The PDK used here is ASAP7 with modified .lib files: the timing, capacitance and power values were changed, while the .lef, .gds and wire RC files are unchanged. All results below are for the modified .lib, and differ from what the original PDK gives.

<file path="src/rtl/bcd_pkg.sv">
// rtl/bcd_pkg.sv - shared BCD digit type, limits and counter operation codes
package bcd_pkg;

    typedef logic [3:0] bcd_digit_t;

    localparam bcd_digit_t BCD_MAX = 4'd9;

    // One operation is chosen per edge; clr outranks load, which outranks inc/dec.
    typedef enum logic [2:0] {
        OP_HOLD = 3'd0,
        OP_CLR  = 3'd1,
        OP_LOAD = 3'd2,
        OP_INC  = 3'd3,
        OP_DEC  = 3'd4
    } bcd_op_t;

    function automatic logic bcd_valid(input bcd_digit_t d);
        return (d <= BCD_MAX);
    endfunction

endpackage

</file>
<file path="src/rtl/bcd_digit_step.sv">
// rtl/bcd_digit_step.sv - combinational single BCD digit increment/decrement with carry/borrow
module bcd_digit_step
    import bcd_pkg::*;
(
    input  bcd_digit_t d_i,
    input  logic       step_i,
    input  logic       dir_i,
    output bcd_digit_t q_o,
    output logic       co_o
);

    // Values at or above 9 roll to 0 going up, so an illegal input never propagates.
    always_comb begin
        q_o  = d_i;
        co_o = 1'b0;
        if (step_i) begin
            if (!dir_i) begin
                if (d_i >= BCD_MAX) begin
                    q_o  = 4'd0;
                    co_o = 1'b1;
                end else begin
                    q_o = d_i + 4'd1;
                end
            end else begin
                if (d_i == 4'd0) begin
                    q_o  = BCD_MAX;
                    co_o = 1'b1;
                end else if (!bcd_valid(d_i)) begin
                    q_o = BCD_MAX;
                end else begin
                    q_o = d_i - 4'd1;
                end
            end
        end
    end

endmodule

</file>
<file path="src/rtl/bcd_score_counter.sv">
// rtl/bcd_score_counter.sv - registered multi-digit BCD up/down counter with wrap/saturate and event pulses
module bcd_score_counter
    import bcd_pkg::*;
#(
    parameter int NUM_DIGITS = 2,
    parameter bit WRAP       = 1'b1
) (
    input  logic                    clk_i,
    input  logic                    rst_ni,
    input  logic                    clr_i,
    input  logic                    load_i,
    input  logic [4*NUM_DIGITS-1:0] load_val_i,
    input  logic                    inc_i,
    input  logic                    dec_i,
    output logic [4*NUM_DIGITS-1:0] count_o,
    output logic                    ovf_o,
    output logic                    unf_o,
    output logic                    load_err_o,
    output logic                    is_zero_o,
    output logic                    is_max_o
);

    localparam int W = 4 * NUM_DIGITS;

    logic [W-1:0]        count_q, count_d;
    logic                ovf_q, ovf_d;
    logic                unf_q, unf_d;
    logic                load_err_q, load_err_d;

    bcd_op_t             op;
    logic                dir;
    logic [NUM_DIGITS:0] step;
    logic [W-1:0]        stepped;
    logic                boundary;
    logic                load_ok;

    always_comb begin
        op = OP_HOLD;
        if (clr_i) begin
            op = OP_CLR;
        end else if (load_i) begin
            op = OP_LOAD;
        end else if (inc_i && !dec_i) begin
            op = OP_INC;
        end else if (dec_i && !inc_i) begin
            op = OP_DEC;
        end
    end

    assign dir     = (op == OP_DEC);
    assign step[0] = 1'b1;

    // Digit i+1 moves only when every lower digit carried/borrowed out.
    for (genvar g = 0; g < NUM_DIGITS; g++) begin : g_digit
        bcd_digit_step u_step (
            .d_i    (count_q[4*g +: 4]),
            .step_i (step[g]),
            .dir_i  (dir),
            .q_o    (stepped[4*g +: 4]),
            .co_o   (step[g+1])
        );
    end

    // Carry out of the top digit means the count was at all-9s (up) or zero (down).
    assign boundary = step[NUM_DIGITS];

    always_comb begin
        load_ok = 1'b1;
        for (int i = 0; i < NUM_DIGITS; i++) begin
            if (!bcd_valid(load_val_i[4*i +: 4])) begin
                load_ok = 1'b0;
            end
        end
    end

    always_comb begin
        count_d    = count_q;
        ovf_d      = 1'b0;
        unf_d      = 1'b0;
        load_err_d = 1'b0;
        unique case (op)
            OP_CLR: begin
                count_d = '0;
            end
            OP_LOAD: begin
                if (load_ok) begin
                    count_d = load_val_i;
                end else begin
                    load_err_d = 1'b1;
                end
            end
            OP_INC: begin
                ovf_d = boundary;
                if (!boundary || WRAP) begin
                    count_d = stepped;
                end
            end
            OP_DEC: begin
                unf_d = boundary;
                if (!boundary || WRAP) begin
                    count_d = stepped;
                end
            end
            default: begin
            end
        endcase
    end

    always_ff @(posedge clk_i or negedge rst_ni) begin
        if (!rst_ni) begin
            count_q    <= '0;
            ovf_q      <= 1'b0;
            unf_q      <= 1'b0;
            load_err_q <= 1'b0;
        end else begin
            count_q    <= count_d;
            ovf_q      <= ovf_d;
            unf_q      <= unf_d;
            load_err_q <= load_err_d;
        end
    end

    assign count_o    = count_q;
    assign ovf_o      = ovf_q;
    assign unf_o      = unf_q;
    assign load_err_o = load_err_q;
    assign is_zero_o  = (count_q == '0);
    assign is_max_o   = (count_q == {NUM_DIGITS{BCD_MAX}});

`ifndef SYNTHESIS
    always @(posedge clk_i) begin
        if (rst_ni) begin
            for (int i = 0; i < NUM_DIGITS; i++) begin
                assert (bcd_valid(count_q[4*i +: 4]))
                else $error("bcd_score_counter: non-BCD digit %0d in count", i);
            end
        end
    end
`endif

endmodule

</file>
<file path="config.mk">
export PLATFORM = asap7
export DESIGN_NAME = bcd_score_counter
export DESIGN_NICKNAME = d
export VERILOG_FILES = /design/src/rtl/bcd_pkg.sv /design/src/rtl/bcd_digit_step.sv /design/src/rtl/bcd_score_counter.sv
export SDC_FILE = /design/constraint.sdc
export NUM_CORES = 1
export LEC_CHECK = 0
export BUFFER_PORTS_ARGS = -buffer_cell BUFx2_ASAP7_75t_R
export CAP_MARGIN = 20
export CORE_UTILIZATION = 49
export CORNER = TC
export DETAILED_ROUTE_END_ITERATION = 10
export PLACE_DENSITY = 0.77
export SLEW_MARGIN = 20
export SYNTH_ARGS = -nofsm -noshare
export SYNTH_HDL_FRONTEND = slang
export SYNTH_SLANG_ARGS = --single-unit
export TC_NLDM_LIB_FILES = /design/modified/asap7sc7p5t_AO_RVT_TT_nldm_211120.lib /design/modified/asap7sc7p5t_INVBUF_RVT_TT_nldm_220122.lib /design/modified/asap7sc7p5t_OA_RVT_TT_nldm_211120.lib /design/modified/asap7sc7p5t_SIMPLE_RVT_TT_nldm_211120.lib /design/modified/asap7sc7p5t_SEQ_RVT_TT_nldm_220123.lib
</file>
<file path="constraint.sdc">
# times in ps, capacitances in fF
create_clock -name clk_i -period 300 [get_ports clk_i]
set_input_delay 0 -clock clk_i [delete_from_list [all_inputs] [get_ports clk_i]]
set_output_delay 0 -clock clk_i [all_outputs]
set_load 0.5 [all_outputs]
</file>
<file path="asap7_excerpts/config.mk">
# Excerpt of asap7/config.mk
# A value set with ?= is a default, which the design's own settings replace.
export DONT_USE_CELLS          = *x1p*_ASAP7* *xp*_ASAP7*
export DONT_USE_CELLS          += SDF* ICG*
export IO_PLACER_H             ?= M4
export IO_PLACER_V             ?= M5
export MIN_ROUTING_LAYER       ?= M2
export MIN_CLK_ROUTING_LAYER   ?= M4
export MAX_ROUTING_LAYER       ?= M7
</file>
<file path="asap7_excerpts/tech.lef">
# Excerpt of asap7/lef/asap7_tech_1x_201209.lef
LAYER M2
  TYPE ROUTING ;
  DIRECTION HORIZONTAL ;
  WIDTH 0.018 ;
  PITCH 0.045 0.036 ;
END M2
LAYER M3
  TYPE ROUTING ;
  DIRECTION VERTICAL ;
  PITCH 0.036 ;
  WIDTH 0.018 ;
END M3
LAYER M4
  TYPE ROUTING ;
  DIRECTION HORIZONTAL ;
  PITCH 0.048 ;
  WIDTH 0.024 ;
END M4
LAYER M5
  TYPE ROUTING ;
  DIRECTION VERTICAL ;
  PITCH 0.048 ;
  WIDTH 0.024 ;
END M5
LAYER M6
  TYPE ROUTING ;
  DIRECTION HORIZONTAL ;
  PITCH 0.064 ;
  WIDTH 0.032 ;
END M6
LAYER M7
  TYPE ROUTING ;
  DIRECTION VERTICAL ;
  PITCH 0.064 ;
  WIDTH 0.032 ;
  TYPE ROUTING ;
  DIRECTION VERTICAL ;
END M7
# Excerpt of asap7/lef/asap7sc7p5t_28_R_1x_220121a.lef
SITE asap7sc7p5t
  CLASS CORE ;
  SIZE 0.054 BY 0.270 ;
END asap7sc7p5t
</file>
<file path="asap7_excerpts/setRC.tcl">
# Excerpt of asap7/setRC.tcl
# kohm/um and fF/um, for estimates until the routed wires are extracted.
set_layer_rc -layer M2 -resistance 4.62311E-02 -capacitance 1.84542E-01
set_layer_rc -layer M3 -resistance 3.63251E-02 -capacitance 1.53955E-01
set_layer_rc -layer M4 -resistance 2.03083E-02 -capacitance 1.89434E-01
set_layer_rc -layer M5 -resistance 1.93005E-02 -capacitance 1.71593E-01
set_layer_rc -layer M6 -resistance 1.18619E-02 -capacitance 1.76146E-01
set_layer_rc -layer M7 -resistance 1.25311E-02 -capacitance 1.47030E-01
set_wire_rc -signal -resistance 3.23151E-02 -capacitance 1.73323E-01
set_wire_rc -clock -resistance 5.13971E-02 -capacitance 1.44549E-01
</file>
<file path="asap7_excerpts/modified/cells.lib">
/* modified .lib (not the original values) */
/* An excerpt, not the whole library; the values are the modified ones that the flow read. It holds,
   for a selection of cell families, the type with the most instances after synthesis of run 1. It
   also covers part of the worst setup path after synthesis of run 1. Delay tables are given for
   some arcs of that path, cut to the rows and columns near its slews and loads. Of an arc's
   conditions, only those that set its delay on the path are kept. Further tables are examples, with
   their first few index points only. Units and nominal conditions, the same in each file, are given
   once. Everything else is left out. */
/* /design/modified/asap7sc7p5t_AO_RVT_TT_nldm_211120.lib (modified) */
library (asap7sc7p5t_AO_RVT_TT_nldm_211120) {
  delay_model : table_lookup;
  capacitive_load_unit (1,ff);
  leakage_power_unit : "1pW";
  time_unit : "1ps";
  voltage_unit : "1V";
  nom_voltage : 0.7;
  lu_table_template (delay_template_7x7_x1) {
    variable_1 : input_net_transition;
    variable_2 : total_output_net_capacitance;
  }
  power_lut_template (power_template_7x7_x1) {
    variable_1 : input_transition_time;
    variable_2 : total_output_net_capacitance;
  }
  cell (AO21x1_ASAP7_75t_R) {
    area : 0.08748;
    leakage_power () {
      value : 126.186;
    }
    pin (Y) {
      direction : output;
      function : "(A1 * A2) + (B)";
      timing () {
        related_pin : "B";
        timing_sense : positive_unate;
        timing_type : combinational;
        when : "(!A1 * A2)";
        cell_fall (delay_template_7x7_x1) {
          index_1 ("10, 20");
          index_2 ("1.44, 2.88, 5.76");
          values ( \
            "35.405, 42.8265, 56.4721", \
            "38.9845, 46.4183, 60.074" \
          );
        }
      }
      internal_power () {
        related_pin : "B";
        when : "(!A1 * !A2)";
        rise_power (power_template_7x7_x1) {
          index_1 ("5, 10, 20");
          index_2 ("0.72, 1.44, 2.88");
          values ( \
            "0.107136, 0.111434, 0.114952", \
            "0.102727, 0.106781, 0.110429", \
            "0.0984062, 0.101823, 0.106426" \
          );
        }
      }
    }
    pin (A1) {
      direction : input;
      capacitance : 0.511543;
    }
    pin (A2) {
      direction : input;
      capacitance : 0.524418;
    }
    pin (B) {
      direction : input;
      capacitance : 0.525078;
    }
  }
  cell (AOI22x1_ASAP7_75t_R) {
    area : 0.1458;
    pin (Y) {
      direction : output;
      function : "(!A1 * !B1) + (!A1 * !B2) + (!A2 * !B1) + (!A2 * !B2)";
      timing () {
        related_pin : "B1";
        timing_sense : negative_unate;
        timing_type : combinational;
        when : "(!A1 * A2 * B2)";
        cell_rise (delay_template_7x7_x1) {
          index_1 ("20, 40");
          index_2 ("0.72, 1.44");
          values ( \
            "23.4235, 27.528", \
            "29.2964, 34.0442" \
          );
        }
      }
    }
    pin (A1) {
      direction : input;
      capacitance : 0.98555;
    }
    pin (A2) {
      direction : input;
      capacitance : 1.10903;
    }
    pin (B1) {
      direction : input;
      capacitance : 0.899259;
    }
    pin (B2) {
      direction : input;
      capacitance : 1.03164;
    }
  }
}
/* /design/modified/asap7sc7p5t_INVBUF_RVT_TT_nldm_220122.lib (modified) */
library (asap7sc7p5t_INVBUF_RVT_TT_nldm_211120) {
  lu_table_template (delay_template_7x7_x1) {
    variable_1 : input_net_transition;
    variable_2 : total_output_net_capacitance;
  }
  cell (BUFx3_ASAP7_75t_R) {
    area : 0.08748;
    leakage_power () {
      value : 214.868;
    }
    pin (Y) {
      direction : output;
      function : "A";
    }
    pin (A) {
      direction : input;
      capacitance : 0.623294;
    }
  }
  cell (BUFx6f_ASAP7_75t_R) {
    area : 0.1458;
    pin (Y) {
      direction : output;
      function : "A";
      timing () {
        related_pin : "A";
        timing_sense : positive_unate;
        timing_type : combinational;
        cell_fall (delay_template_7x7_x1) {
          index_1 ("20, 40");
          index_2 ("5.76, 11.52, 23.04");
          values ( \
            "26.2964, 30.5163, 38.0265", \
            "33.1546, 37.5211, 45.0929" \
          );
        }
      }
    }
    pin (A) {
      direction : input;
      capacitance : 1.19084;
    }
  }
  cell (INVx1_ASAP7_75t_R) {
    area : 0.04374;
    leakage_power () {
      value : 48.6009;
    }
    pin (Y) {
      direction : output;
      function : "!A";
      timing () {
        related_pin : "A";
        timing_sense : negative_unate;
        timing_type : combinational;
        cell_rise (delay_template_7x7_x1) {
          index_1 ("5, 10, 20");
          index_2 ("0.72, 1.44");
          values ( \
            "8.08137, 11.5143", \
            "10.1783, 13.5906", \
            "13.564, 17.8643" \
          );
        }
      }
    }
    pin (A) {
      direction : input;
      capacitance : 0.52074;
    }
  }
}
/* /design/modified/asap7sc7p5t_OA_RVT_TT_nldm_211120.lib (modified) */
library (asap7sc7p5t_OA_RVT_TT_nldm_211120) {
  lu_table_template (delay_template_7x7_x1) {
    variable_1 : input_net_transition;
    variable_2 : total_output_net_capacitance;
  }
  power_lut_template (power_template_7x7_x1) {
    variable_1 : input_transition_time;
    variable_2 : total_output_net_capacitance;
  }
  cell (OA211x2_ASAP7_75t_R) {
    area : 0.11664;
    pin (Y) {
      direction : output;
      function : "(A1 * B * C) + (A2 * B * C)";
      timing () {
        related_pin : "B";
        timing_sense : positive_unate;
        timing_type : combinational;
        when : "(A1 * A2 * C)";
        cell_fall (delay_template_7x7_x1) {
          index_1 ("40, 80");
          index_2 ("1.44, 2.88");
          values ( \
            "48.6824, 52.7318", \
            "62.8908, 67.0525" \
          );
        }
      }
    }
    pin (A1) {
      direction : input;
      capacitance : 0.595472;
    }
    pin (A2) {
      direction : input;
      capacitance : 0.630628;
    }
    pin (B) {
      direction : input;
      capacitance : 0.480451;
    }
    pin (C) {
      direction : input;
      capacitance : 0.493434;
    }
  }
  cell (OA21x2_ASAP7_75t_R) {
    area : 0.10206;
    leakage_power () {
      value : 151.149;
    }
    pin (Y) {
      direction : output;
      function : "(A1 * B) + (A2 * B)";
      internal_power () {
        related_pin : "B";
        when : "(!A1 * A2)";
        rise_power (power_template_7x7_x1) {
          index_1 ("5, 10, 20");
          index_2 ("1.44, 2.88, 5.76");
          values ( \
            "0.262597, 0.275287, 0.288162", \
            "0.256999, 0.269306, 0.28251", \
            "0.250672, 0.25637, 0.270711" \
          );
        }
      }
    }
    pin (A1) {
      direction : input;
      capacitance : 0.676714;
    }
    pin (A2) {
      direction : input;
      capacitance : 0.713567;
    }
    pin (B) {
      direction : input;
      capacitance : 0.698638;
    }
  }
}
/* /design/modified/asap7sc7p5t_SIMPLE_RVT_TT_nldm_211120.lib (modified) */
library (asap7sc7p5t_SIMPLE_RVT_TT_nldm_211120) {
  lu_table_template (delay_template_7x7_x1) {
    variable_1 : input_net_transition;
    variable_2 : total_output_net_capacitance;
  }
  cell (AND2x2_ASAP7_75t_R) {
    area : 0.08748;
    leakage_power () {
      value : 133.31;
    }
    pin (Y) {
      direction : output;
      function : "(A * B)";
      timing () {
        related_pin : "A";
        timing_sense : positive_unate;
        timing_type : combinational;
        cell_rise (delay_template_7x7_x1) {
          index_1 ("5, 10, 20");
          index_2 ("1.44, 2.88, 5.76");
          values ( \
            "17.0708, 20.2186, 25.6877", \
            "18.1349, 21.2732, 26.7634", \
            "20.1629, 23.2959, 28.772" \
          );
        }
      }
    }
    pin (A) {
      direction : input;
      capacitance : 0.541325;
    }
    pin (B) {
      direction : input;
      capacitance : 0.589481;
    }
  }
  cell (NAND2x1_ASAP7_75t_R) {
    area : 0.08748;
    leakage_power () {
      value : 144.152;
    }
    pin (Y) {
      direction : output;
      function : "(!A) + (!B)";
      timing () {
        related_pin : "A";
        timing_sense : negative_unate;
        timing_type : combinational;
        cell_rise (delay_template_7x7_x1) {
          index_1 ("5, 10, 20");
          index_2 ("0.72, 1.44");
          values ( \
            "12.1412, 15.6093", \
            "14.1482, 17.7302", \
            "18.4283, 21.9428" \
          );
        }
      }
    }
    pin (A) {
      direction : input;
      capacitance : 1.13871;
    }
    pin (B) {
      direction : input;
      capacitance : 1.13888;
    }
  }
  cell (NOR2x1_ASAP7_75t_R) {
    area : 0.08748;
    leakage_power () {
      value : 114.888;
    }
    pin (Y) {
      direction : output;
      function : "(!A * !B)";
      timing () {
        related_pin : "A";
        timing_sense : negative_unate;
        timing_type : combinational;
        cell_rise (delay_template_7x7_x1) {
          index_1 ("5, 10");
          index_2 ("0.72, 1.44, 2.88");
          values ( \
            "8.26157, 10.759, 15.6791", \
            "9.60001, 12.1172, 17.0628" \
          );
        }
      }
    }
    pin (A) {
      direction : input;
      capacitance : 1.06144;
    }
    pin (B) {
      direction : input;
      capacitance : 1.07821;
    }
  }
  cell (OR3x1_ASAP7_75t_R) {
    area : 0.08748;
    leakage_power () {
      value : 122.495;
    }
    pin (Y) {
      direction : output;
      function : "(A) + (B) + (C)";
    }
    pin (A) {
      direction : input;
      capacitance : 0.68615;
    }
    pin (B) {
      direction : input;
      capacitance : 0.641552;
    }
    pin (C) {
      direction : input;
      capacitance : 0.641884;
    }
  }
  cell (OR4x1_ASAP7_75t_R) {
    area : 0.10206;
    pin (Y) {
      direction : output;
      function : "(A) + (B) + (C) + (D)";
      timing () {
        related_pin : "C";
        timing_sense : positive_unate;
        timing_type : combinational;
        cell_fall (delay_template_7x7_x1) {
          index_1 ("10, 20");
          index_2 ("0.72, 1.44");
          values ( \
            "59.2354, 65.7485", \
            "62.4699, 69.0074" \
          );
        }
      }
    }
    pin (A) {
      direction : input;
      capacitance : 0.691563;
    }
    pin (B) {
      direction : input;
      capacitance : 0.640152;
    }
    pin (C) {
      direction : input;
      capacitance : 0.635421;
    }
    pin (D) {
      direction : input;
      capacitance : 0.657989;
    }
  }
  cell (TIEHIx1_ASAP7_75t_R) {
    area : 0.04374;
    leakage_power () {
      value : 0.84176;
    }
    pin (H) {
      direction : output;
      function : "1";
    }
  }
  cell (XNOR2x1_ASAP7_75t_R) {
    area : 0.17496;
    leakage_power () {
      value : 295.082;
    }
    pin (Y) {
      direction : output;
      function : "(A * B) + (!A * !B)";
      timing () {
        related_pin : "A";
        timing_sense : positive_unate;
        timing_type : combinational;
        when : "B";
        cell_rise (delay_template_7x7_x1) {
          index_1 ("5, 10");
          index_2 ("0.72, 1.44, 2.88");
          values ( \
            "27.6374, 30.753, 35.7245", \
            "29.6957, 32.6743, 37.76" \
          );
        }
      }
    }
    pin (A) {
      direction : input;
      capacitance : 1.47397;
    }
    pin (B) {
      direction : input;
      capacitance : 1.47086;
    }
  }
}
/* /design/modified/asap7sc7p5t_SEQ_RVT_TT_nldm_220123.lib (modified) */
library (asap7sc7p5t_SEQ_RVT_TT_nldm_220123) {
  lu_table_template (delay_template_7x7) {
    variable_1 : input_net_transition;
    variable_2 : total_output_net_capacitance;
  }
  power_lut_template (passive_power_template_7x1) {
    variable_1 : input_transition_time;
  }
  cell (DFFASRHQNx1_ASAP7_75t_R) {
    area : 0.37908;
    leakage_power () {
      value : 225.073;
    }
    pin (QN) {
      direction : output;
      function : "IQN";
      timing () {
        related_pin : "CLK";
        timing_sense : non_unate;
        timing_type : rising_edge;
        cell_fall (delay_template_7x7) {
          index_1 ("5, 10");
          index_2 ("0.72, 1.44");
          values ( \
            "69.0575, 76.7356", \
            "71.3167, 79.0124" \
          );
        }
      }
    }
    pin (CLK) {
      direction : input;
      capacitance : 0.439754;
      internal_power () {
        when : "(!D * !RESETN * !SETN * !QN)";
        rise_power (passive_power_template_7x1) {
          index_1 ("5, 10, 20");
          values ( \
            "0.272354, 0.26939, 0.264413" \
          );
        }
      }
    }
    pin (D) {
      direction : input;
      capacitance : 0.533595;
    }
    pin (RESETN) {
      direction : input;
      capacitance : 0.7028;
    }
    pin (SETN) {
      direction : input;
      capacitance : 1.02548;
    }
    ff (IQN,IQNN) {
      clear : "!SETN";
      clocked_on : "CLK";
      next_state : "!D";
      preset : "!RESETN";
    }
  }
}
</file>
Results with the modified .lib:
### The excerpt's cells in the synthesized netlist of run 1

Cells by type
* INVx1: number 14, area of all instances 0.612 um2
* OA21x2: number 12, area of all instances 1.225 um2
* DFFASRHQNx1: number 11, area of all instances 4.170 um2
* AO21x1: number 11, area of all instances 0.962 um2
* NAND2x1: number 10, area of all instances 0.875 um2
* OA211x2: number 7, area of all instances 0.816 um2
* OR3x1: number 7, area of all instances 0.612 um2
* AND2x2: number 5, area of all instances 0.437 um2
* OR4x1: number 4, area of all instances 0.408 um2
* BUFx3: number 4, area of all instances 0.350 um2
* NOR2x1: number 3, area of all instances 0.262 um2
* BUFx6f: number 2, area of all instances 0.292 um2
* XNOR2x1: number 1, area of all instances 0.175 um2
* AOI22x1: number 1, area of all instances 0.146 um2
* TIEHIx1: number 1, area of all instances 0.044 um2
* other types (18): number 37, area of all instances 4.141 um2
* all cells: number 130, area of all instances 15.528 um2

### Cell delays on the worst setup path before layout of run 1

No wires, ideal clock.

* kind: reg2reg
* launch clock arrival: 0.0 ps

Arcs
* DFFASRHQNx1: arc CLK->QN, edges rise->fall, input transition 0.0 ps, load capacitance 1.19 fF, cell delay 71.8 ps, arrival at the output 71.8 ps
* BUFx6f: arc A->Y, edges fall->fall, input transition 33.6 ps, load capacitance 6.33 fF, cell delay 31.4 ps, arrival at the output 103.2 ps
* AO21x1: arc B->Y, edges fall->fall, input transition 14.2 ps, load capacitance 4.31 fF, cell delay 51.1 ps, arrival at the output 154.3 ps
* OA211x2: arc B->Y, edges fall->fall, input transition 46.5 ps, load capacitance 0.64 fF, cell delay 48.7 ps, arrival at the output 203.0 ps
* OR4x1: arc C->Y, edges fall->fall, input transition 13.1 ps, load capacitance 0.90 fF, cell delay 61.8 ps, arrival at the output 264.9 ps
* AOI22x1: arc B1->Y, edges fall->rise, input transition 24.7 ps, load capacitance 0.53 fF, cell delay 23.7 ps, arrival at the output 288.6 ps

* data arrival time: 288.6 ps
* data required time: 264.2 ps
* path slack: -24.4 ps

Results with the modified .lib:
==> results of run 1 <==
## path summary, 6_finish.rpt
check | from | slack [ps] | depth (start not counted) | to
worst max-delay path | count_o[1] | -11 | 6 | count_o[1]
worst min-delay path | load_i | 2 | 2 | load_err_o
worst max register to register | count_o[1] | -11 | 6 | count_o[1]
worst min register to register | count_o[1] | 116 | 3 | count_o[1]
max in group asynchronous | rst_ni | 264 | 5 | count_o[2]
min in group asynchronous | rst_ni | 11 | 5 | count_o[4]
## power by group through the flow
stage | logic, mW | registers (mW) | clock network (mW)
3_5_place_dp | 0.129 | 0.0469 | 0
3_3_place_gp | 0.127 | 0.0466 | 0
4_1_cts | 0.145 | 0.0429 | 0.0306
5_1_grt | 0.155 | 0.0434 | 0.0323
2_1_floorplan | 0.0977 | 0.0440 | 0
6_report | 0.150 | 0.0429 | 0.0309
## final cells by class
class | instances | area [sq um] | share of cell area [%]
clock inverter | 1 | 0.0437 | 0.203
sequential | 11 | 4.17 | 19.4
tap | 40 | 1.17 | 5.41
multi-input combinational | 89 | 9.45 | 43.8
clock buffer | 3 | 0.219 | 1.01
timing repair buffer | 62 | 5.15 | 23.9
tie | 11 | 0.481 | 2.23
inverter | 18 | 0.875 | 4.06
## registers in the layout, summed over array words and instances, names as in the netlist
name	cells
count_o	8
load_err_o	1
ovf_o	1
unf_o	1
## cell families after synthesis
kind of cell	Yosys count
buffers and inverters	29
AND/OR/NAND/NOR	39
AO/OA/AOI/OAI	48
XOR/XNOR	2
flip-flops	11
other	1
## worst register-to-register path, stage delays in order (launching register included)
cell and delay [ps]:
DFFASRHQNx1 75, BUFx3 33, INVx4 11, OR3x1 48
OA211x2 37, OR4x1 56, AOI22x1 25
## placed cells by master, fill, tap and decap left out, drive strengths merged
master,synthesis,layout
OA211,7,7
AND2,5,5
AO32,4,4
AO22,2,2
AOI211,2,2
OAI22,1,1
AND3,5,5
OA31,1,1
NOR2,3,3
AOI21,3,3
NAND2,10,10
BUF,11,65
OA21,12,12
XNOR2,1,1
OR2,2,2
OAI21,2,2
OR3,7,7
TIEHI,1,11
AO221,2,2
AND5,1,1
XOR2,1,1
AND4,2,2
OR4,4,4
DFFASRHQN,11,11
AOI22,1,1
AO21,11,11
INV,18,19
## repair_timing
item	4_1_cts	5_1_grt
setup buffers	7	3
hold buffers	6	0
setup endpoints to repair	6	10
cloned	0	0
gates resized for setup	2	0
pin swaps	8	3
hold endpoints to repair	13	0
## metal layers
metal  vias to the layer above  track usage [%]  share of wire, %
M7                           -                0                 0
M6                           0                0                 0
M5                           0             2.81               3.7
M4                          16             1.84                13
M3                         136             16.4                47
M2                         810             19.8                36
M1                         578                -                 -
==> flow_metrics.py, run 1 <==
metrics = {
    "cts": {
        "cts_tree": "done",
        "h-tree-depth": 1,
        "clock_latency_ps": 47,
        "cts_made_buffers": 3,
        "clockBufferDepth": 2,
        "root_buffer": "BUFx2",
        "clkSlewWorstSetupHoldPaths_ps": 25,
        "clkSinkCount": 11,
    },
    "worst_hold_path": {
        "hold_path.class": "in2reg",
    },
    "logic_synthesis": {
        "syn_area_sq_um": 15.5,
        "synth.distinct_cells": 33,
        "synthSimpleGateAreaFrac_pct": 22.8,
        "netlist_top_cells_area": "DFFASRHQNx1 27%, OA21x2 7.9%, AO21x1 6.2%",
        "synth-adder-area-share_pct": 0,
        "synthCells": 130,
        "yosysTopAreaCell": "DFFASRHQNx1",
        "synth_compound_area_share_pct": 35.2,
        "async_reset_ff_share_pct": 100,
        "synth_comb_area_leader": "compound AO/OA/AOI/OAI gates",
        "yosysTopAreaCellShare_pct": 26.9,
        "ys_ff_latch": 11,
        "synthFlopType": "DFFASRHQNx1",
        "yosys_warnings": 1,
        "synth_top_cells_by_count": "14 x INVx1, 12 x OA21x2, 11 x AO21x1, 11 x DFFASRHQNx1, 10 x NAND2x1",
        "synth_most_common_cell": "INVx1",
        "syn_area_per_cell_sq_um": 0.119,
        "synth-seq-area-share_pct": 26.9,
        "synth_xor_area_share_pct": 2.16,
    },
    "sta": {
        "max_freq_ghz": 3.21,
        "setup_violations": 5,
        "fin_worst_skew_ps": 3.09,
        "period_share_pct": 104,
        "slew_viol_final": 0,
        "setup_ws_ps": -11.4,
        "slew_headroom_pct": 74.2,
        "finalCriticalPeriod_ps": 311,
        "hold_violations": 0,
        "tns_ps": -20.4,
        "rsz0062_at_grt": "true",
        "holdWs_ps": 2.16,
        "tightest_slew_ps": 82.6,
    },
    "finish": {
        "final_nets": 210,
        "final_core_util_pct": 71.7,
        "diodes": 0,
        "fin_cells": 235,
        "final_area_sq_um": 21.5,
        "fillCellCount": 159,
        "area_growth_pct": 38.8,
        "drive_gt1_share_pct": 50.8,
    },
    "flow_run": {
        "max_cap_violations": 0,
    },
    "pwr": {
        "switching_share_pct": 34.4,
        "power_frac_seq_pct": 19.2,
        "power.density_nw_per_um2": 10400,
        "power_uw": 224,
        "clkPwrFrac_pct": 13.8,
        "p_sw_uw": 77.0,
        "intPower_uw": 147,
        "ir_drop_v": 0.00589,
        "p_leak_nw": 17.2,
        "power_frac_comb_pct": 67.1,
    },
    "routing": {
        "m2_length_um": 134,
        "routed_via_density": 6.55,
        "ant_nets": 0,
        "via_count": 1540,
        "drc": 0,
        "drt_iter0_markers": 31,
        "first_pass_iters": 4,
        "finalWirelength_um": 375,
        "wl_per_cell_um": 1.60,
        "wl_m4_um": 49,
        "dr_wl_m3_um": 177,
    },
    "worst_setup_path": {
        "crit_family": "simple AND/OR/NAND/NOR gates",
        "critical_path_class": "reg2reg",
        "path_max_fanout": 7,
        "critPathBufInv": 2,
        "startpoint_type": "flop",
        "critPathMaxStageDelay_ps": 75,
        "worst_setup_path_end_kind": "flop",
        "crit_path_top_delay_cell": "DFFASRHQNx1",
        "critPathArrivalTime_ps": 333,
        "worstPathRequired_ps": 322,
        "worstPathCellList": "BUFx3 -> INVx4 -> OR3x1 -> OA211x2 -> OR4x1 -> AOI22x1",
    },
    "global_route": {
        "grt_usage_pct": 8.36,
        "grt-ovfl-total": 0,
        "grt_max_degree": 13,
        "grt_pass1_vias": 1436,
        "grt_pass1_wl_um": 644,
    },
    "floorplanning": {
        "die_w_um": 7.63,
        "fp.dieH_um": 7.63,
        "dieArea_sq_um": 58.2,
        "core-area_sq_um": 30.0,
        "initial_core_util_pct": 51.7,
        "rows": 20,
        "boundaryPins": 27,
    },
    "placed_design": {
        "dp_hpwl_um": 293,
        "place_ws_ps": -13.6,
        "place_area_sq_um": 19.8,
        "dp_cells": 215,
        "place.port_buffers": 26,
        "routabilityCongestion": 0.538,
    },
    "outcome": {
        "violations": "setup timing",
        "status": "finished with violations",
    },
}
(Power assumes the default switching activity.)
==> inputs of run 2 (changes only) <==
--- a/config.mk
+++ b/config.mk
@@ -5,9 +5,10 @@
 export SDC_FILE = /design/constraint.sdc
 export NUM_CORES = 1
 export LEC_CHECK = 0
+export ABC_AREA = 1
 export BUFFER_PORTS_ARGS = -buffer_cell BUFx2_ASAP7_75t_R
 export CAP_MARGIN = 20
-export CORE_UTILIZATION = 49
+export CORE_UTILIZATION = 50
 export CORNER = TC
 export DETAILED_ROUTE_END_ITERATION = 10
 export PLACE_DENSITY = 0.77
Results with the modified .lib:
==> flow_metrics.py, run 2 <==
metrics = {
    "logic_synthesis": {
        "async_reset_ff_share_pct": 100,
        "yosysTopAreaCellShare_pct": 24.1,
        "synth_top_cells_by_count": "39 x NOR2x1, 14 x INVx1, 13 x AND2x2",
        "synth.distinct_cells": 23,
        "syn_area_per_cell_sq_um": 0.114,
        "yosys_warnings": 1,
        "syn_area_sq_um": 17.3,
        "synth_most_common_cell": "NOR2x1",
        "synthCells": 151,
        "synthFlopType": "DFFASRHQNx1",
        "ys_ff_latch": 11,
        "synth-seq-area-share_pct": 24.1,
        "netlist_top_cells_area": "DFFASRHQNx1 24%, NOR2x1 20%, NOR2x2 8.4%",
        "yosysTopAreaCell": "DFFASRHQNx1",
    },
    "sta": {
        "tightest_slew_ps": 104,
        "tns_ps": 0,
        "hold_violations": 0,
        "slew_viol_final": 0,
        "max_freq_ghz": 3.46,
        "setup_ws_ps": 10.7,
        "finalCriticalPeriod_ps": 289,
        "setup_violations": 0,
        "slew_headroom_pct": 67.4,
        "rsz0062_at_grt": "false",
        "period_share_pct": 96.4,
        "fin_worst_skew_ps": 2.66,
    },
    "finish": {
        "diodes": 0,
        "final_nets": 222,
        "most-common-layout-cells": "46 x BUFx2, 39 x NOR2x1, 15 x INVx1, 13 x AND2x2",
        "layout_commonest_cell": "BUFx2",
        "largest_register_ffs": 8,
        "area_growth_pct": 29.0,
        "drive_gt1_share_pct": 43.5,
    },
    "floorplanning": {
        "boundaryPins": 27,
        "die_w_um": 7.88,
        "rows": 21,
        "initial_core_util_pct": 52.2,
        "dieArea_sq_um": 62.1,
        "fp.dieH_um": 7.88,
        "core-area_sq_um": 33.1,
    },
    "worst_setup_path": {
        "startpoint_type": "flop",
        "critical_path_class": "reg2reg",
        "worstPathRequired_ps": 326,
        "critPathArrivalTime_ps": 315,
        "path_max_fanout": 6,
        "worst_setup_path_end_kind": "flop",
    },
    "global_route": {
        "grt_pass1_vias": 1358,
        "grt-ovfl-total": 0,
        "grt_usage_pct": 7.36,
        "grt_max_degree": 12,
        "grt_pass1_wl_um": 561,
    },
    "pwr": {
        "power_frac_comb_pct": 62.2,
        "power_frac_seq_pct": 23.8,
        "ir_drop_v": 0.00495,
        "power_uw": 219,
        "intPower_uw": 129,
        "power.density_nw_per_um2": 9810,
        "p_leak_nw": 17.2,
        "switching_share_pct": 40.9,
        "p_sw_uw": 89.4,
        "clkPwrFrac_pct": 14.0,
    },
    "outcome": {
        "status": "complete, no violations",
    },
    "cts": {
        "cts_made_buffers": 3,
        "clock_latency_ps": 46,
        "clockBufferDepth": 2,
        "clkSinkCount": 11,
        "postCtsSetupRepairBufs": 0,
        "root_buffer": "BUFx2",
        "clkSlewWorstSetupHoldPaths_ps": 24,
        "ctsResizeCount": 0,
        "hold_buffers": 16,
        "h-tree-depth": 1,
        "cts_tree": "done",
    },
    "routing": {
        "wl_per_cell_um": 1.35,
        "ant_nets": 0,
        "finalWirelength_um": 336,
        "drc": 0,
        "routed_via_density": 5.50,
        "drt_iter0_markers": 13,
        "via_count": 1369,
        "first_pass_iters": 3,
    },
    "placed_design": {
        "place_ws_ps": 16.0,
        "place.port_buffers": 26,
        "dp_hpwl_um": 284,
        "routabilityCongestion": 0.502,
    },
    "worst_hold_path": {
        "hold_path.class": "in2reg",
    },
    "flow_run": {
        "max_cap_violations": 0,
    },
}
run 2: area by class of cell:
cell class / instances / area, sq um
multi-input cells: 113 / 11.6
fillers: 181 / 10.8
flip-flops and latches: 11 / 4.17
repair buffers: 46 / 3.40
well taps: 42 / 1.22
inverters: 22 / 1.12
tie cells: 11 / 0.481
clock buffers: 3 / 0.219
clock inverters: 1 / 0.0437
run 2: logic make-up after synthesis:
logic type	after synthesis	share of synthesized area, %
buf+inv	26	8.27
xor+xnor	2	1.86
simple gates	90	52.4
other cells	1	0.253
flops	11	24.1
compound gates	21	13.1
run 2: layer usage:
metal	vias to the layer above	global-route usage [%]	wire (um)
M1	567	-	-
M2	710	14.3	114
M3	78	16.8	176
M4	14	2.01	33
M5	0	2.52	11
M6	0	0	0
M7	-	0	0
run 2: stage by stage:
| stage | cells | util (%) | hold WS [ps] | instance area, sq um |
|---|---|---|---|---|
| 3_3_place_gp | 228 | 62.9 | -1.17 | 20.8 |
| 2_1_floorplan | 161 | - | -27.9 | 17.7 |
| 5_1_grt | 249 | 67.4 | 1.85 | 22.3 |
| 6_report | 249 | 67.4 | 0.406 | 22.3 |
| 3_5_place_dp | 228 | 62.9 | -0.706 | 20.8 |
| 4_1_cts | 248 | 67.2 | 0.0113 | 22.2 |
run 2: power groups by stage:
stage | combinational, mW | sequential [mW] | clock [mW]
3_3_place_gp | 0.130 | 0.0526 | 0
2_1_floorplan | 0.113 | 0.0471 | 0
6_report | 0.136 | 0.0520 | 0.0307
4_1_cts | 0.137 | 0.0520 | 0.0306
3_5_place_dp | 0.132 | 0.0530 | 0
5_1_grt | 0.142 | 0.0526 | 0.0315
run 2: worst paths after layout:
path / start / end / slack, ps / cells past startpoint
hold reg to reg: count_o[5] / count_o[5] / 112 / 3
min in group asynchronous: rst_ni / count_o[5] / 12 / 5
setup reg to reg: count_o[1] / count_o[5] / 11 / 7
setup / recovery: count_o[1] / count_o[5] / 11 / 7
hold / removal: load_val_i[1] / count_o[1] / 0.4 / 4
max in group asynchronous: rst_ni / unf_o / 264 / 5
run 2: worst max-delay path, cell delays in order (launching register included):
cell         delay, ps
DFFASRHQNx1        106
AND2x2              33
AND3x1              31
NOR2x2              15
OAI21x1             21
AND2x2              32
NOR2x1              18
NOR2x2              11
==> inputs of run 3 (changes only) <==
--- a/config.mk
+++ b/config.mk
@@ -8,12 +8,14 @@
 export ABC_AREA = 1
 export BUFFER_PORTS_ARGS = -buffer_cell BUFx2_ASAP7_75t_R
 export CAP_MARGIN = 20
-export CORE_UTILIZATION = 50
+export CORE_UTILIZATION = 53
 export CORNER = TC
 export DETAILED_ROUTE_END_ITERATION = 10
-export PLACE_DENSITY = 0.77
+export PLACE_DENSITY = 0.79
 export SLEW_MARGIN = 20
 export SYNTH_ARGS = -nofsm -noshare
 export SYNTH_HDL_FRONTEND = slang
+export SYNTH_HIERARCHICAL = 1
+export SYNTH_MINIMUM_KEEP_SIZE = 0
 export SYNTH_SLANG_ARGS = --single-unit
 export TC_NLDM_LIB_FILES = /design/modified/asap7sc7p5t_AO_RVT_TT_nldm_211120.lib /design/modified/asap7sc7p5t_INVBUF_RVT_TT_nldm_220122.lib /design/modified/asap7sc7p5t_OA_RVT_TT_nldm_211120.lib /design/modified/asap7sc7p5t_SIMPLE_RVT_TT_nldm_211120.lib /design/modified/asap7sc7p5t_SEQ_RVT_TT_nldm_220123.lib
Results with the modified .lib:
==> flow_metrics.py, run 3 <==
metrics = {
    "global_route": {
        "grt_pass1_vias": 1803,
        "grt_usage_pct": 8.40,
        "grt_pass1_wl_um": 815,
        "grt-ovfl-total": 0,
        "grt_max_degree": 12,
    },
    "finish": {
        "drive_gt1_share_pct": 47.7,
        "final_area_sq_um": 31.0,
        "area_growth_pct": 30.4,
        "final_nets": 300,
        "layout_commonest_cell": "NOR2x1",
        "diodes": 0,
        "fillCellCount": 216,
        "largest_register_ffs": 8,
        "most-common-layout-cells": "55 x NOR2x1, 40 x BUFx2, 32 x BUFx3, 21 x AND3x1, 17 x INVx2",
    },
    "worst_setup_path": {
        "path_max_fanout": 5,
        "worst_setup_path_end_kind": "flop",
        "worstPathRequired_ps": 324,
        "critical_path_class": "reg2reg",
        "critPathArrivalTime_ps": 359,
        "startpoint_type": "flop",
    },
    "sta": {
        "tightest_slew_ps": 118,
        "setup_violations": 8,
        "rsz0062_at_grt": "true",
        "period_share_pct": 112,
        "holdWs_ps": -1.22,
        "finalCriticalPeriod_ps": 335,
        "hold_violations": 2,
        "max_freq_ghz": 2.99,
        "slew_viol_final": 0,
        "setup_ws_ps": -34.6,
        "slew_headroom_pct": 63.0,
        "fin_worst_skew_ps": 4.10,
    },
    "outcome": {
        "violations": "hold timing, setup timing",
        "status": "finished with violations",
    },
    "pwr": {
        "power_frac_comb_pct": 75.6,
        "power_uw": 301,
        "clkPwrFrac_pct": 10.1,
        "p_sw_uw": 123,
        "switching_share_pct": 41.0,
        "p_leak_nw": 26.0,
        "power.density_nw_per_um2": 9690,
        "ir_drop_v": 0.00182,
        "power_frac_seq_pct": 14.4,
        "intPower_uw": 178,
    },
    "logic_synthesis": {
        "syn_area_sq_um": 23.8,
        "synth_most_common_cell": "NOR2x1",
        "synth-seq-area-share_pct": 17.5,
        "synth.distinct_cells": 22,
        "synth_top_cells_by_count": "57 x NOR2x1, 22 x AND3x1, 19 x INVx1",
        "async_reset_ff_share_pct": 100,
        "netlist_top_cells_area": "NOR2x1 21%, DFFASRHQNx1 18%, NOR3x1 9.4%",
        "yosysTopAreaCell": "NOR2x1",
        "yosysTopAreaCellShare_pct": 21.0,
        "ys_ff_latch": 11,
        "synthCells": 207,
        "syn_area_per_cell_sq_um": 0.115,
        "synthFlopType": "DFFASRHQNx1",
        "yosys_warnings": 34,
    },
    "routing": {
        "drt_iter0_markers": 11,
        "drc": 0,
        "ant_nets": 0,
        "wl_per_cell_um": 1.48,
        "via_count": 1895,
        "first_pass_iters": 2,
        "finalWirelength_um": 492,
        "routed_via_density": 5.69,
    },
    "floorplanning": {
        "fp.dieH_um": 8.70,
        "core-area_sq_um": 43.0,
        "die_w_um": 8.70,
        "boundaryPins": 27,
        "initial_core_util_pct": 55.3,
        "dieArea_sq_um": 75.7,
        "rows": 24,
    },
    "placed_design": {
        "dp_hpwl_um": 396,
        "place.port_buffers": 26,
        "place_ws_ps": -51.0,
        "place_area_sq_um": 28.9,
        "routabilityCongestion": 0.533,
    },
    "worst_hold_path": {
        "hold_path.class": "in2reg",
    },
    "cts": {
        "clkSinkCount": 11,
        "clock_latency_ps": 48,
        "cts_tree": "done",
        "cts_made_buffers": 3,
        "clkSlewWorstSetupHoldPaths_ps": 24,
        "root_buffer": "BUFx2",
        "h-tree-depth": 1,
        "clockBufferDepth": 2,
    },
    "flow_run": {
        "max_cap_violations": 0,
    },
}
## run 3: cell type report
type	instances	area, sq um	share of cell area [%]
Inverter	36	2.14	6.91
Tie cell	12	0.525	1.69
Clock buffer	3	0.219	0.705
Tap cell	48	1.40	4.51
Clock inverter	1	0.0437	0.141
Sequential cell	11	4.17	13.4
Timing Repair Buffer	76	6.49	20.9
Multi-Input combinational cell	146	16.0	51.7
## run 3: per-stage QoR
step                std cells  TNS (ps)  util, %
global placement          312      -245     67.2
floorplan                 218      -226        -
finish                    333      -221     72.1
CTS                       329      -189     70.9
global route              333      -305     72.1
detailed placement        312      -290     67.2
## run 3: path summary, 6_finish.rpt
kind | cells past startpoint | to | startpoint | slack [ps]
hold reg to reg | 4 | count_o[0] | count_o[0] | 128
min in group asynchronous | 5 | count_o[3] | rst_ni | 11
setup reg to reg | 13 | count_o[5] | count_o[1] | -35
hold / removal | 6 | count_o[3] | load_val_i[3] | -1
max in group asynchronous | 5 | load_err_o | rst_ni | 263
setup / recovery | 13 | count_o[5] | count_o[1] | -35
## run 3: critical path: stages (launching register included)
cell         delay, ps
DFFASRHQNx1         89
INVx2               36
NOR2x2              18
NAND2x1             17
OAI21x1             15
AND3x4              33
INVx8               16
NOR3x2              15
NOR2x2               9
AND2x2              18
NOR2x1               9
INVx2               10
NOR3x1              12
NOR2x1              12
## run 3: layer usage
metal / global-route usage, % / up-vias / wire length [um]
M1: - / 769 / -
M2: 18.2 / 982 / 174
M3: 17.9 / 126 / 248
M4: 2.22 / 18 / 55
M5: 2.04 / 0 / 14
M6: 0 / 0 / 0
M7: 0 / - / 0
## run 3: cell families (layout without fill, tap and decap cells)
| family | Yosys count | after routing | synth area share, % |
|---|---|---|---|
| buffers and inverters | 49 | 116 | 17.2 |
| AOI/OAI and AO/OA | 16 | 16 | 7.72 |
| DFF | 11 | 11 | 17.5 |
| and+or+nand+nor | 130 | 130 | 57.4 |
| other | 1 | 12 | 0.184 |
## run 3: power by group through the flow
stage,registers [mW],clock network (mW),logic (mW)
4_1_cts,0.0429,0.0295,0.221
6_report,0.0432,0.0303,0.227
3_5_place_dp,0.0438,0,0.210
3_3_place_gp,0.0436,0,0.209
2_1_floorplan,0.0434,0,0.175
5_1_grt,0.0435,0.0327,0.235
## run 3: repair_timing
action / 4_1_cts / 5_1_grt
setup endpoints to repair: 9 / 8
hold endpoints to repair: 13 / 2
gates resized for setup: 6 / 6
setup buffers: 4 / 3
hold buffers: 9 / 2
pin swaps: 11 / 7
